File: src/rtl/mem_port_arbiter.sv
// Round-robin arbiter sharing one single-port 8-bit memory between two
// valid/ready requesters; one memory operation outstanding at a time.
module mem_port_arbiter #(
  parameter int RD_LATENCY = 1
) (
  input  logic       clock,
  input  logic       reset,
  input  logic       r0_valid,
  output logic       r0_ready,
  input  logic       r0_write,
  input  logic [7:0] r0_addr,
  input  logic [7:0] r0_wdata,
  output logic       r0_rvalid,
  output logic [7:0] r0_rdata,
  input  logic       r1_valid,
  output logic       r1_ready,
  input  logic       r1_write,
  input  logic [7:0] r1_addr,
  input  logic [7:0] r1_wdata,
  output logic       r1_rvalid,
  output logic [7:0] r1_rdata,
  output logic [7:0] mem_address,
  output logic       mem_chip_en,
  output logic       mem_read_write,
  output logic [7:0] mem_data_in,
  input  logic [7:0] mem_data_out
);

  // state   | meaning
  // IDLE    | arbitrate, grant at most one requester
  // ISSUE   | chip_en cycle for the captured operation
  // WAIT_RD | count down read latency, then deliver rdata
  typedef enum logic [1:0] {IDLE, ISSUE, WAIT_RD} state_t;

  state_t     state;
  logic       prio;
  logic       owner;
  logic [2:0] lat_cnt;
  logic       gnt0;
  logic       gnt1;
  logic       req_write;
  logic [7:0] req_addr;
  logic [7:0] req_wdata;

  always_comb begin
    gnt0 = 1'b0;
    gnt1 = 1'b0;
    if (state == IDLE && !reset) begin
      if (r0_valid && (!r1_valid || !prio)) gnt0 = 1'b1;
      else if (r1_valid)                    gnt1 = 1'b1;
    end
  end

  assign r0_ready  = gnt0;
  assign r1_ready  = gnt1;
  assign req_write = gnt1 ? r1_write : r0_write;
  assign req_addr  = gnt1 ? r1_addr  : r0_addr;
  assign req_wdata = gnt1 ? r1_wdata : r0_wdata;

  // The memory bus registers double as the captured request.
  always_ff @(posedge clock) begin
    if (reset) begin
      state          <= IDLE;
      prio           <= 1'b0;
      owner          <= 1'b0;
      lat_cnt        <= 3'd0;
      mem_address    <= 8'h00;
      mem_chip_en    <= 1'b0;
      mem_read_write <= 1'b0;
      mem_data_in    <= 8'h00;
      r0_rvalid      <= 1'b0;
      r0_rdata       <= 8'h00;
      r1_rvalid      <= 1'b0;
      r1_rdata       <= 8'h00;
    end else begin
      r0_rvalid <= 1'b0;
      r1_rvalid <= 1'b0;
      case (state)
        IDLE: begin
          if (gnt0 || gnt1) begin
            owner          <= gnt1;
            prio           <= gnt0;
            mem_chip_en    <= 1'b1;
            mem_address    <= req_addr;
            mem_read_write <= req_write;
            mem_data_in    <= req_wdata;
            state          <= ISSUE;
          end
        end
        ISSUE: begin
          mem_chip_en    <= 1'b0;
          mem_read_write <= 1'b0;
          if (mem_read_write) begin
            state <= IDLE;
          end else begin
            lat_cnt <= 3'(RD_LATENCY);
            state   <= WAIT_RD;
          end
        end
        WAIT_RD: begin
          lat_cnt <= lat_cnt - 3'd1;
          if (lat_cnt == 3'd1) begin
            if (owner) begin
              r1_rdata  <= mem_data_out;
              r1_rvalid <= 1'b1;
            end else begin
              r0_rdata  <= mem_data_out;
              r0_rvalid <= 1'b1;
            end
            state <= IDLE;
          end
        end
        default: state <= IDLE;
      endcase
    end
  end

endmodule

File: config.mk
export PLATFORM = ihp-sg13g2
export DESIGN_NAME = mem_port_arbiter
export DESIGN_NICKNAME = d
export VERILOG_FILES = /design/src/rtl/mem_port_arbiter.sv
export SDC_FILE = /design/constraint.sdc
export NUM_CORES = 1
export LEC_CHECK = 0
export BUFFER_PORTS_ARGS = -buffer_cell sg13g2_buf_4
export CAP_MARGIN = 20
export CORE_UTILIZATION = 40
export CTS_CLUSTER_DIAMETER = 30
export CTS_CLUSTER_SIZE = 6
export DETAILED_ROUTE_END_ITERATION = 10
export PLACE_DENSITY = 0.74
export SLEW_MARGIN = 0
export SYNTH_ARGS = -nofsm -noshare
export SYNTH_HDL_FRONTEND = slang
export SYNTH_SLANG_ARGS = --single-unit
export TNS_END_PERCENT = 5
File: constraint.sdc
create_clock -name clock -period 1.3 [get_ports clock]
set_clock_uncertainty 0.15 [all_clocks]
set_input_delay 0.195 -clock clock [delete_from_list [all_inputs] [get_ports clock]]
set_output_delay 0.195 -clock clock [all_outputs]
set_load 0.02 [all_outputs]
==> After elaboration in Yosys (flattened, before gate mapping) <==
Cells that the tools add are included.
{ "totals": {"ff_bits": 43, "in_bits": 46, "output_inout_bits": 38, "elab_cells": 59} }
{ "op_classes": {"addsub": 1, "eq_ne": 6, "mux": 20, "n_bitwise": 3, "n_reduce_logical": 17} }
{ "ops": {"columns": ["cell", "n"], "rows": [
  ["2-to-1 mux 8 bit", 2],
  ["2-to-1 mux 1 bit", 10],
  ["AND reduction 2 bit", 4],
  ["2-to-1 mux 2 bit", 3],
  ["one-hot mux 2 bit (3 select lines)", 1],
  ["one-hot mux 3 bit (2 select lines)", 1],
  ["AND reduction 3 bit", 2],
  ["!= test 2 bit, second input constant", 2],
  ["one-hot mux 1 bit (2 select lines)", 2],
  ["nonzero test 2 bit", 2],
  ["equality test 3 x 1 -> 1 bit, second input constant", 1],
  ["logical NOT 1 bit", 3],
  ["2-to-1 mux 3 bit", 1],
  ["NOT 1 bit", 3],
  ["OR reduction 3 bit", 1],
  ["subtractor 3 x 1 -> 3 bit, second input constant", 1],
  ["equality test 2 x 1 -> 1 bit, second input constant", 1],
  ["equality test 2 bit, second input constant", 1],
  ["logical AND 1 bit", 2],
  ["logical NOT 2 bit", 1],
  ["logical OR 1 bit", 2],
  ["!= test 2 x 1 -> 1 bit, second input constant", 1]
]} }

==> Longest topological paths before layout <==
Gate-level depths: netlist of the first run.
{ "logic_depth": {"ltp_word": 8, "mapped_depth": 7, "mapped_depth_nobuf": 4} }

==> Least setup slack after synthesis of the first run <==
No wires, ideal clock.
{ "synth_path": {"path_kind": "flip-flop to output port", "from": "register state[1]", "to": "output port r1_ready", "arrival_time_ns": 0.844, "required_time_ns": 0.955, "path_slack_ns": 0.111, "stages_incl_launch_ff": 7, "path_buffers": 3, "path_cell_list": "dfrbpq_1 > buf_4 > nor2_1 > and3_1 > buf_2 > buf_2 > nor2b_1"} }
{ "synth_via": {"elab_chain_cells": 3} }
{ "synth_rtl": {"columns": ["element", "line_no", "rtl"], "rows": [
  ["start: declaration", "35", "state_t state;"],
  ["start signal: assignment", "63", "state <= IDLE;"],
  ["start signal: assignment", "87", "state <= ISSUE;"],
  ["start signal: assignment", "94", "state <= IDLE;"],
  ["logical NOT 2 bit", "48", "if (state == IDLE && !reset) begin"],
  ["logical AND 1 bit", "48", null],
  ["2-to-1 mux 1 bit", "48", null],
  ["end: declaration", "16", "output logic r1_ready,"]
]} }
No other way between the ends.

==> Worst setup path after layout of the first run <==
{ "layout_path": {"from": "register prio", "to": "output port r1_ready"} }
{ "layout_via": {"elab_chain_cells": 5} }
{ "layout_rtl": {"columns": ["element", "line_no", "rtl"], "rows": [
  ["start: declaration", "36", "logic prio;"],
  ["start signal: assignment", "82", "prio <= gnt0;"],
  ["logical NOT 1 bit", "49", "if (r0_valid && (!r1_valid || !prio)) gnt0 = 1'b1;"],
  ["logical OR 1 bit", "49", null],
  ["logical AND 1 bit", "49", null],
  ["2-to-1 mux 1 bit", "49", null],
  ["2-to-1 mux 1 bit", "48", null]
]} }
No other way between the ends.

==> results of run 1 <==
[report_power, final]
part	internal, mW	total, mW	switching, mW
sequential	1.90	1.94	0.0440
clock	0.266	0.560	0.294
combinational	0.250	0.468	0.217
total	2.41	2.97	0.556
[through the flow]
| stage | instance area (um^2) | std cells | utilization, % | total power [mW] | setup slack, ns |
|---|---|---|---|---|---|
| 2_1_floorplan | 3940 | 249 | - | 2.16 | 0.111 |
| 3_3_place_gp | 5190 | 343 | 60.2 | 2.35 | 0.0975 |
| 3_5_place_dp | 5190 | 343 | 60.2 | 2.36 | 0.0834 |
| 4_1_cts | 5720 | 381 | 66.4 | 2.97 | 0.00836 |
| 5_1_grt | 5810 | 387 | 67.4 | 3.09 | -0.00172 |
| 6_report | 5810 | 387 | 67.4 | 2.97 | 0.0625 |
[area by class of cell]
| type | instances | area [um^2] | share of cell area, % |
|---|---|---|---|
| tie | 43 | 312 | 5.37 |
| clock buffer | 9 | 131 | 2.25 |
| multi-input combinational | 143 | 1360 | 23.4 |
| inverter | 4 | 21.8 | 0.375 |
| clock inverter | 5 | 27.2 | 0.468 |
| timing repair buffer | 140 | 1850 | 31.8 |
| sequential | 43 | 2110 | 36.3 |
[sequential cells by signal, summed over array words and instances, names as in the netlist]
name and count:
lat_cnt 3, mem_address 8, mem_chip_en 1, mem_data_in 8, mem_read_write 1, owner 1, prio 1, r0_rdata 8
r0_rvalid 1, r1_rdata 8, r1_rvalid 1, state 2
[worst max-delay path by stage]
stage                        start             end  slack (ns)  depth (start not counted)
after CTS                 state[1]        r0_ready       0.008                          4
after detailed placement  state[0]  mem_data_in[5]        0.08                          5
after global routing      state[0]        r0_ready      -0.002                          4
after floorplan           state[1]        r1_ready        0.11                          6
after global placement    state[1]     r1_rdata[5]         0.1                          5
final                         prio        r1_ready        0.06                          4
[cell families after synthesis]
family          Yosys count  share of synthesized area [%]
simple gates             82                           20.5
xor+xnor                  2                          0.799
buf+inv                  20                           4.84
other cells               1                          0.200
compound gates           59                           15.7
flops                    43                           58.0
[cell usage after synthesis, types with 2 or more instances]
master,count
sg13g2_nand2_1,34
sg13g2_inv_1,4
sg13g2_nor2b_1,5
sg13g2_buf_2,4
sg13g2_nor2_1,8
sg13g2_dfrbpq_1,43
sg13g2_a22oi_1,16
sg13g2_xnor2_1,2
sg13g2_buf_4,2
sg13g2_nand4_1,18
sg13g2_nor4_2,2
sg13g2_o21ai_1,6
sg13g2_a21oi_1,36
sg13g2_buf_1,9
sg13g2_nand2b_1,6
sg13g2_and3_1,2
sg13g2_nor3_1,4
[worst max-delay path: cells and delay by family (launching register included)]
kind | cells | cell delay (ns)
simple gates | 3 | 0.37
flops | 1 | 0.20
buf+inv | 1 | 0.09
[routing by layer]
metal,vias to the layer above,routed length [um]
Metal5,-,0
Metal4,0,234
Metal3,48,4030
Metal2,900,4730
Metal1,1091,-
[what timing repair did]
item | CTS | global route
cloned | 0 | 0
hold buffers | 22 | 2
pin swaps | 2 | 2
setup buffers | 2 | 4
endpoints found under the hold margin | 30 | 2
endpoints found under the setup margin | 2 | 11
gates resized for setup | 2 | 7
==> impl_metrics.toml, run 1 <==
[outcome]
run_status = "finished clean"

[worst_setup_path]
r2r_slack_ns = 0.08
crit_path_top_delay_cell = "sg13g2_dfrbpq_2"
crit_path_end_kind = "primary output"
arrival_time_of_the_worst_setup_path_ns = 0.89
worstPathRequired_ns = 0.95
crit_chain = "nand2b_2 -> and3_2 -> nor2b_2 -> buf_8"
worst-setup-path-type = "register to primary output"
ff2ff_path_depth = 6
critPathMaxFanout = 3
critPathLaunchType = "register"
worst_r2r_startpoint = "prio"
timing.critical_path.slowest_cell_delay_ns = 0.20
rr_endpoint = "mem_data_in[5]"

[global_routing]
metal4_usage_pct = 0
grt_use_metal2_pct = 19.5
antenna_found_initial = 0
grt_pass1_vias = 2109
top_usage_layer = "Metal2"
metal3_resource_use_gr_pct = 11.4
grt_pass1_wl_um = 14100
grt_usage_pct = 7.47
globalRouteOverflowTotal = 0
grt_max_degree = 9

[worst_hold_path]
min-delay-start = "r0_valid"
holdCritPathClass = "input pin to register"
worst_hold_path.endpoint = "mem_data_in[6]"
worst_hold_path.num_cells = 3

[place]
gp_routability_congestion = 0.554
port-buffer-count = 83
place_hpwl_um = 6960

[synth]
synth_seq_area_share_pct = 58.0
synthDominantAreaCellType = "sg13g2_dfrbpq_1"
postSynthRegisterBits = 43
synthesis.area_um2 = 3630
ys_top_cells_by_area = "sg13g2_dfrbpq_1, sg13g2_a21oi_1, sg13g2_nand2_1"
yosysWarningCount = 1
most_used_flip_flop_cell_after_synthesis = "sg13g2_dfrbpq_1"
ys_types = 23
instance_count_of_the_mapped_netlist = 207
synth_top_cell_area_share_pct = 58.0
avgSynthCellArea_um2 = 17.6

[power_and_ir_drop]
cellLeakagePower_nw = 214
power_per_cell_area_nw_per_um2 = 510
vdd_drop_max_mv = 8.17

[die]
starting_utilization_of_the_core_area_pct = 42.2
core_region_area_um2 = 8620
die_y_um = 130
placement_rows = 24
top_level_ports = 84
chipWidth_um = 130
tap_cells = 0
die-area_um2 = 17000

[timing]
hold_slack_ns = 0.0217
fmax_mhz = 808
fin_setup_tns_ns = 0
hold_viol = 0
slew_violations = 0
max_slew.worst_pin.slew_ns = 0.165
finalCriticalPeriod_ns = 1.24
timing.final.setup_violations = 0
period_share_pct = 95.2
pins_over_their_fanout_limit = 0
worst_slew_margin_rel_pct = 93.4

[drt]
drtAntennaViolNets = 0
routed-via-count = 2039
post-route-drc-count = 0
detail_route.wl_per_cell_um = 23.3
finalWirelength_um = 9000
firstDrtPassIters = 4
initialDrtViolationCount = 125
vias_per_cell = 5.27

[cts]
cts_tree = "built"
cts.path.max_buffers = 2
clock_tree.htree_level_count = 3
cts_root_buffer = "sg13g2_buf_4"
worst_skew_late_latency_ns = 0.23
num_cts_buffers = 9
cts.sink_count = 43
clock_pin_slew_worst_setup_and_hold_paths_ns = 0.04

[job]
drv.max_cap_violation_count = 0

[finish]
mostFrequentLayoutCell = "sg13g2_buf_4"
fill_cells = 446
final_net_count = 430
leading_cell_types_in_the_layout_fill_and_taps_excluded = "sg13g2_buf_4, sg13g2_tiehi, sg13g2_dfrbpq_1"
antenna-diode-count = 0
post_route_cells_drive_above_1_share_pct = 27.4
area_growth_syn_to_layout_pct = 60.0
Note: power is estimated with default switching activity, not from simulation.
==> run 2: changes to the inputs <==
==> constraint.sdc (replaced) <==
create_clock -name clock -period 1.4 [get_ports clock]
set_clock_uncertainty 0.15 [all_clocks]
set_input_delay 0.21 -clock clock [delete_from_list [all_inputs] [get_ports clock]]
set_output_delay 0.21 -clock clock [all_outputs]
set_load 0.02 [all_outputs]
==> run 2 against run 1 <==
  * Register-to-register slack better by 0.06 ns
  * Die area unchanged
  * Cell area down 4.6%
  * Flip-flop and latch count is the same
  * Global-route usage is 0.38 points lower
  * Clock-buffer cell count did not move
  * Total power shrank 8.0%
  * Combinational power is 15% lower
  * Sequential power shrank 7%
==> impl_metrics.toml, run 2 (synthesis gave the netlist of run 1 again) <==
[finish]
fill_cells = 451
post_route_cells_drive_above_1_share_pct = 28.0
mostFrequentLayoutCell = "sg13g2_buf_4"
design_area_um2 = 5550
leading_cell_types_in_the_layout_fill_and_taps_excluded = "sg13g2_buf_4, sg13g2_tiehi, sg13g2_dfrbpq_1"
multi_input_combinational_cell_area_um2 = 1340
antenna-diode-count = 0
final-seq-area_um2 = 2110
area_growth_syn_to_layout_pct = 52.7
final_net_count = 411
layout.core_utilization_pct = 64.4

[worst_hold_path]
holdCritPathClass = "input pin to register"

[cts]
clock_pin_slew_worst_setup_and_hold_paths_ns = 0.05
cts_tree = "built"
clock_tree.htree_level_count = 3
cts.path.max_buffers = 2
cts.sink_count = 43
num_cts_buffers = 9
cts_root_buffer = "sg13g2_buf_4"
worst_skew_late_latency_ns = 0.23

[die]
core_region_area_um2 = 8620
placement_rows = 24
top_level_ports = 84
die_y_um = 130
die-area_um2 = 17000
tap_cells = 0
starting_utilization_of_the_core_area_pct = 42.2
chipWidth_um = 130

[timing]
period_share_pct = 93.6
hold_viol = 0
max_slew.worst_pin.slew_ns = 0.204
fin_setup_tns_ns = 0
grt_setup_unrepaired = "false"
pins_over_their_fanout_limit = 0
finalCriticalPeriod_ns = 1.31
worst_slew_margin_rel_pct = 91.9
fmax_mhz = 763
timing.final.setup_violations = 0
slew_violations = 0

[worst_setup_path]
r2r_slack_ns = 0.14
arrival_time_of_the_worst_setup_path_ns = 0.95
worst-setup-path-type = "register to primary output"
critPathLaunchType = "register"
critPathMaxFanout = 6
worstPathRequired_ns = 1.04
crit_path_end_kind = "primary output"

[drt]
post-route-drc-count = 0
detail_route.wl_per_cell_um = 23.4
finalWirelength_um = 8620
firstDrtPassIters = 4
vias_per_cell = 5.33
wirelength_metal2_um = 4380
routed-via-count = 1962
dr_wl_metal3_um = 3980
drtAntennaViolNets = 0
routed-wl-metal4_um = 257
initialDrtViolationCount = 136

[power_and_ir_drop]
vdd_drop_max_mv = 5.92
power_per_cell_area_nw_per_um2 = 492
cellLeakagePower_nw = 228

[place]
port-buffer-count = 83
gp_routability_congestion = 0.544
placement.cell_area_um2 = 5180
place_hpwl_um = 6930

[global_routing]
grt_pass1_vias = 2019
antenna_found_initial = 0
grt_max_degree = 9
grt_pass1_wl_um = 13500
globalRouteOverflowTotal = 0
grt_usage_pct = 7.10

[outcome]
run_status = "finished clean"

[job]
drv.max_cap_violation_count = 0
[run 2: changes by cell type in the layout (fill, tap and decap cells not counted), sizes merged]
cell and delta:
buf -7, dlygate4sd3 -12
[run 2: metal layers]
metal,track usage [%],share of wire [%]
Metal2,18.2,51
Metal3,11.1,46
Metal4,0,3.0
Metal5,0,0
[run 2: path summary, 6_finish.rpt]
check,startpoint,end,depth (start not counted)
max,prio,r1_ready,4
min,r0_addr[7],mem_address[7],3
max reg2reg,state[1],r1_rdata[3],5
min reg2reg,r1_rdata[7],r1_rdata[7],2
[run 2: through the flow]
| stage | instances | setup WS, ns | hold WS [ns] | power [mW] |
|---|---|---|---|---|
| 2_1_floorplan | 249 | 0.196 | 0.135 | 2.00 |
| 3_3_place_gp | 340 | 0.104 | 0.138 | 2.19 |
| 3_5_place_dp | 340 | 0.106 | 0.142 | 2.20 |
| 4_1_cts | 361 | 0.00551 | 0.00164 | 2.74 |
| 5_1_grt | 368 | 0.000661 | 0.00108 | 2.84 |
| 6_report | 368 | 0.0898 | 0.0156 | 2.73 |
[run 2: critical path, cell delays in order, from the launching register on]
cell and delay [ns]:
sg13g2_dfrbpq_1 0.21, sg13g2_nand2b_1 0.10, sg13g2_and3_2 0.18, sg13g2_nor2b_1 0.12, sg13g2_buf_4 0.12
[run 2: layout make-up]
class	count	area share [%]
sequential	43	38.0
clock inverter	5	0.491
timing repair buffer	121	28.9
tie	43	5.62
clock buffer	9	2.35
inverter	4	0.392
multi-input combinational	143	24.2
[run 2: what timing repair did]
| action | in CTS | in global routing |
|---|---|---|
| setup endpoints to repair | 1 | 9 |
| hold buffers | 7 | 5 |
| pin swaps | 1 | 2 |
| resized for setup | 0 | 3 |
| setup buffers | 0 | 2 |
| hold endpoints to repair | 14 | 5 |
[run 2: power breakdown]
group	total (mW)	internal, mW	switching [mW]
registers	1.80	1.76	0.0430
logic	0.400	0.207	0.193
clock network	0.530	0.247	0.283
total	2.73	2.21	0.519
==> run 3: changes to the inputs <==
--- a/config.mk
+++ b/config.mk
@@ -12,6 +12,7 @@
 export CTS_CLUSTER_SIZE = 6
 export DETAILED_ROUTE_END_ITERATION = 10
 export PLACE_DENSITY = 0.74
+export REMOVE_ABC_BUFFERS = 1
 export SLEW_MARGIN = 0
 export SYNTH_ARGS = -nofsm -noshare
 export SYNTH_HDL_FRONTEND = slang
==> run 3 against run 2 <==
  * Wire length is 0.29% higher
  * Largest power group unchanged
  * Highest routed layer unchanged
  * Register-to-register slack lost 0.04 ns
  * Critical path type unchanged
  * Non-clock buffer count unchanged
==> impl_metrics.toml, run 3 (synthesis gave the netlist of run 1 again) <==
[timing]
fin_setup_tns_ns = 0
final_setup_slack_of_the_worst_path_ns = 0.0754
worst_slew_margin_rel_pct = 85.5
max_slew.worst_pin.slew_ns = 0.362
slew_violations = 0
timing.final.setup_violations = 0
grt_setup_unrepaired = "false"
pins_over_their_fanout_limit = 0
period_share_pct = 94.6
fmax_mhz = 755
hold_viol = 0
finalCriticalPeriod_ns = 1.32

[die]
tap_cells = 0
die_y_um = 130
die-area_um2 = 17000
placement_rows = 24
core_region_area_um2 = 8620
starting_utilization_of_the_core_area_pct = 42.2
chipWidth_um = 130
top_level_ports = 84

[finish]
final_net_count = 411
antenna-diode-count = 0
area_growth_syn_to_layout_pct = 53.5
leading_cell_types_in_the_layout_fill_and_taps_excluded = "sg13g2_buf_4, sg13g2_tiehi, sg13g2_dfrbpq_1"
post_route_cells_drive_above_1_share_pct = 27.4
design_area_um2 = 5580
fill_cells = 433
mostFrequentLayoutCell = "sg13g2_buf_4"

[drt]
routed-via-count = 1941
drtAntennaViolNets = 0
initialDrtViolationCount = 101
post-route-drc-count = 0
wirelength_metal2_um = 4300
vias_per_cell = 5.27
dr.max_layer_used = "Metal4"
dr_wl_metal3_um = 4290
finalWirelength_um = 8640
detail_route.wl_per_cell_um = 23.5
firstDrtPassIters = 4
routed-wl-metal4_um = 55

[place]
placement.cell_area_um2 = 5130
dp_worst_setup_slack_ns = 0.157
place_hpwl_um = 6630
port-buffer-count = 83
gp_routability_congestion = 0.564

[cts]
cts_tree = "built"
clock_tree.htree_level_count = 3
num_cts_buffers = 9
cts.path.max_buffers = 2
clock_pin_slew_worst_setup_and_hold_paths_ns = 0.05
cts.sink_count = 43
worst_skew_late_latency_ns = 0.23
cts_root_buffer = "sg13g2_buf_4"

[worst_hold_path]
worst_hold_path.endpoint = "mem_address[2]"
worst_hold_path.num_cells = 3
min-delay-start = "r0_addr[2]"
holdCritPathClass = "input pin to register"

[worst_setup_path]
critPathMaxFanout = 6
worstPathRequired_ns = 1.04
crit_path_end_kind = "primary output"
arrival_time_of_the_worst_setup_path_ns = 0.96
ff2ff_path_depth = 7
r2r_slack_ns = 0.10
worstPathBufferInverterCount = 2
critPathLaunchType = "register"
crit_path_top_delay_cell = "sg13g2_dfrbpq_2"
crit_chain = "buf_1 -> nor2_1 -> and3_2 -> nor2b_2 -> buf_4"
rr_endpoint = "mem_data_in[4]"
worst_path_dominant_cell_family = "simple AND/OR/NAND/NOR gates"
timing.critical_path.slowest_cell_delay_ns = 0.21
crit_start = "state[1]"
worst_r2r_startpoint = "state[1]"
worst-setup-path-type = "register to primary output"

[power_and_ir_drop]
vdd_drop_max_mv = 9.25
internal_power_contribution_mw = 2.21
power.combinational.fraction_pct = 14.7
switching_share_pct = 19.0
fin_total_pwr_mw = 2.73
power_switching_mw = 0.520
sequential_share_of_power_pct = 65.8
clock_power_share_pct = 19.5
cellLeakagePower_nw = 233
power_per_cell_area_nw_per_um2 = 490

[global_routing]
globalRouteOverflowTotal = 0
antenna_found_initial = 0
grt_pass1_wl_um = 13300
grt_pass1_vias = 2052
grt_max_degree = 9
grt_usage_pct = 7.06

[job]
drv.max_cap_violation_count = 0

[outcome]
run_status = "finished clean"
[run 3: per-stage QoR]
stage / util (%) / hold WS [ns] / cells
floorplan: - / 0.113 / 233
global placement: 59.5 / 0.140 / 335
detailed placement: 59.5 / 0.143 / 335
finish: 64.7 / 0.00724 / 368
CTS: 63.1 / 0.000188 / 359
global route: 64.7 / 0.000506 / 368
[run 3: per-layer routing]
metal	vias up	GRT usage [%]
Metal5	-	0
Metal4	0	0
Metal3	18	12.0
Metal2	875	16.8
Metal1	1048	-
[run 3: repair_timing]
action / in CTS / in global routing
pin swaps: 1 / 2
hold endpoints to repair: 10 / 8
setup buffers: 1 / 2
hold buffers: 9 / 7
gates resized for setup: 1 / 2
setup endpoints to repair: 1 / 13
[run 3: how the worst max path moves through the flow]
stage	end	slack, ns	cells after the start
after floorplan	mem_address[0]	0.05	4
after global placement	r1_ready	0.18	5
after detailed placement	r1_ready	0.16	5
after CTS	r0_ready	0.02	4
after global routing	r1_ready	0.004	5
final	r1_ready	0.08	5
[run 3: power groups by stage]
stage | clock [mW] | combinational (mW) | sequential, mW
2_1_floorplan | 0 | 0.131 | 1.84
3_3_place_gp | 0 | 0.361 | 1.82
3_5_place_dp | 0 | 0.365 | 1.82
4_1_cts | 0.551 | 0.385 | 1.80
5_1_grt | 0.604 | 0.437 | 1.80
6_report | 0.532 | 0.403 | 1.80
[run 3: area by class of cell]
| cell class | count | area, um^2 | share of cell area [%] |
|---|---|---|---|
| clock buffer | 9 | 131 | 2.34 |
| clock inverter | 5 | 27.2 | 0.488 |
| inverter | 4 | 21.8 | 0.390 |
| multi-input combinational | 143 | 1350 | 24.2 |
| sequential | 43 | 2110 | 37.8 |
| tie | 43 | 312 | 5.60 |
| timing repair buffer | 121 | 1630 | 29.2 |
[run 3: worst reg2reg max path, stage by stage, from the launching register on]
cell	delay, ns
sg13g2_dfrbpq_2	0.21
sg13g2_buf_1	0.09
sg13g2_nor2_1	0.06
sg13g2_and3_2	0.15
sg13g2_buf_1	0.17
sg13g2_buf_2	0.17
sg13g2_a22oi_1	0.09
sg13g2_a21oi_1	0.08
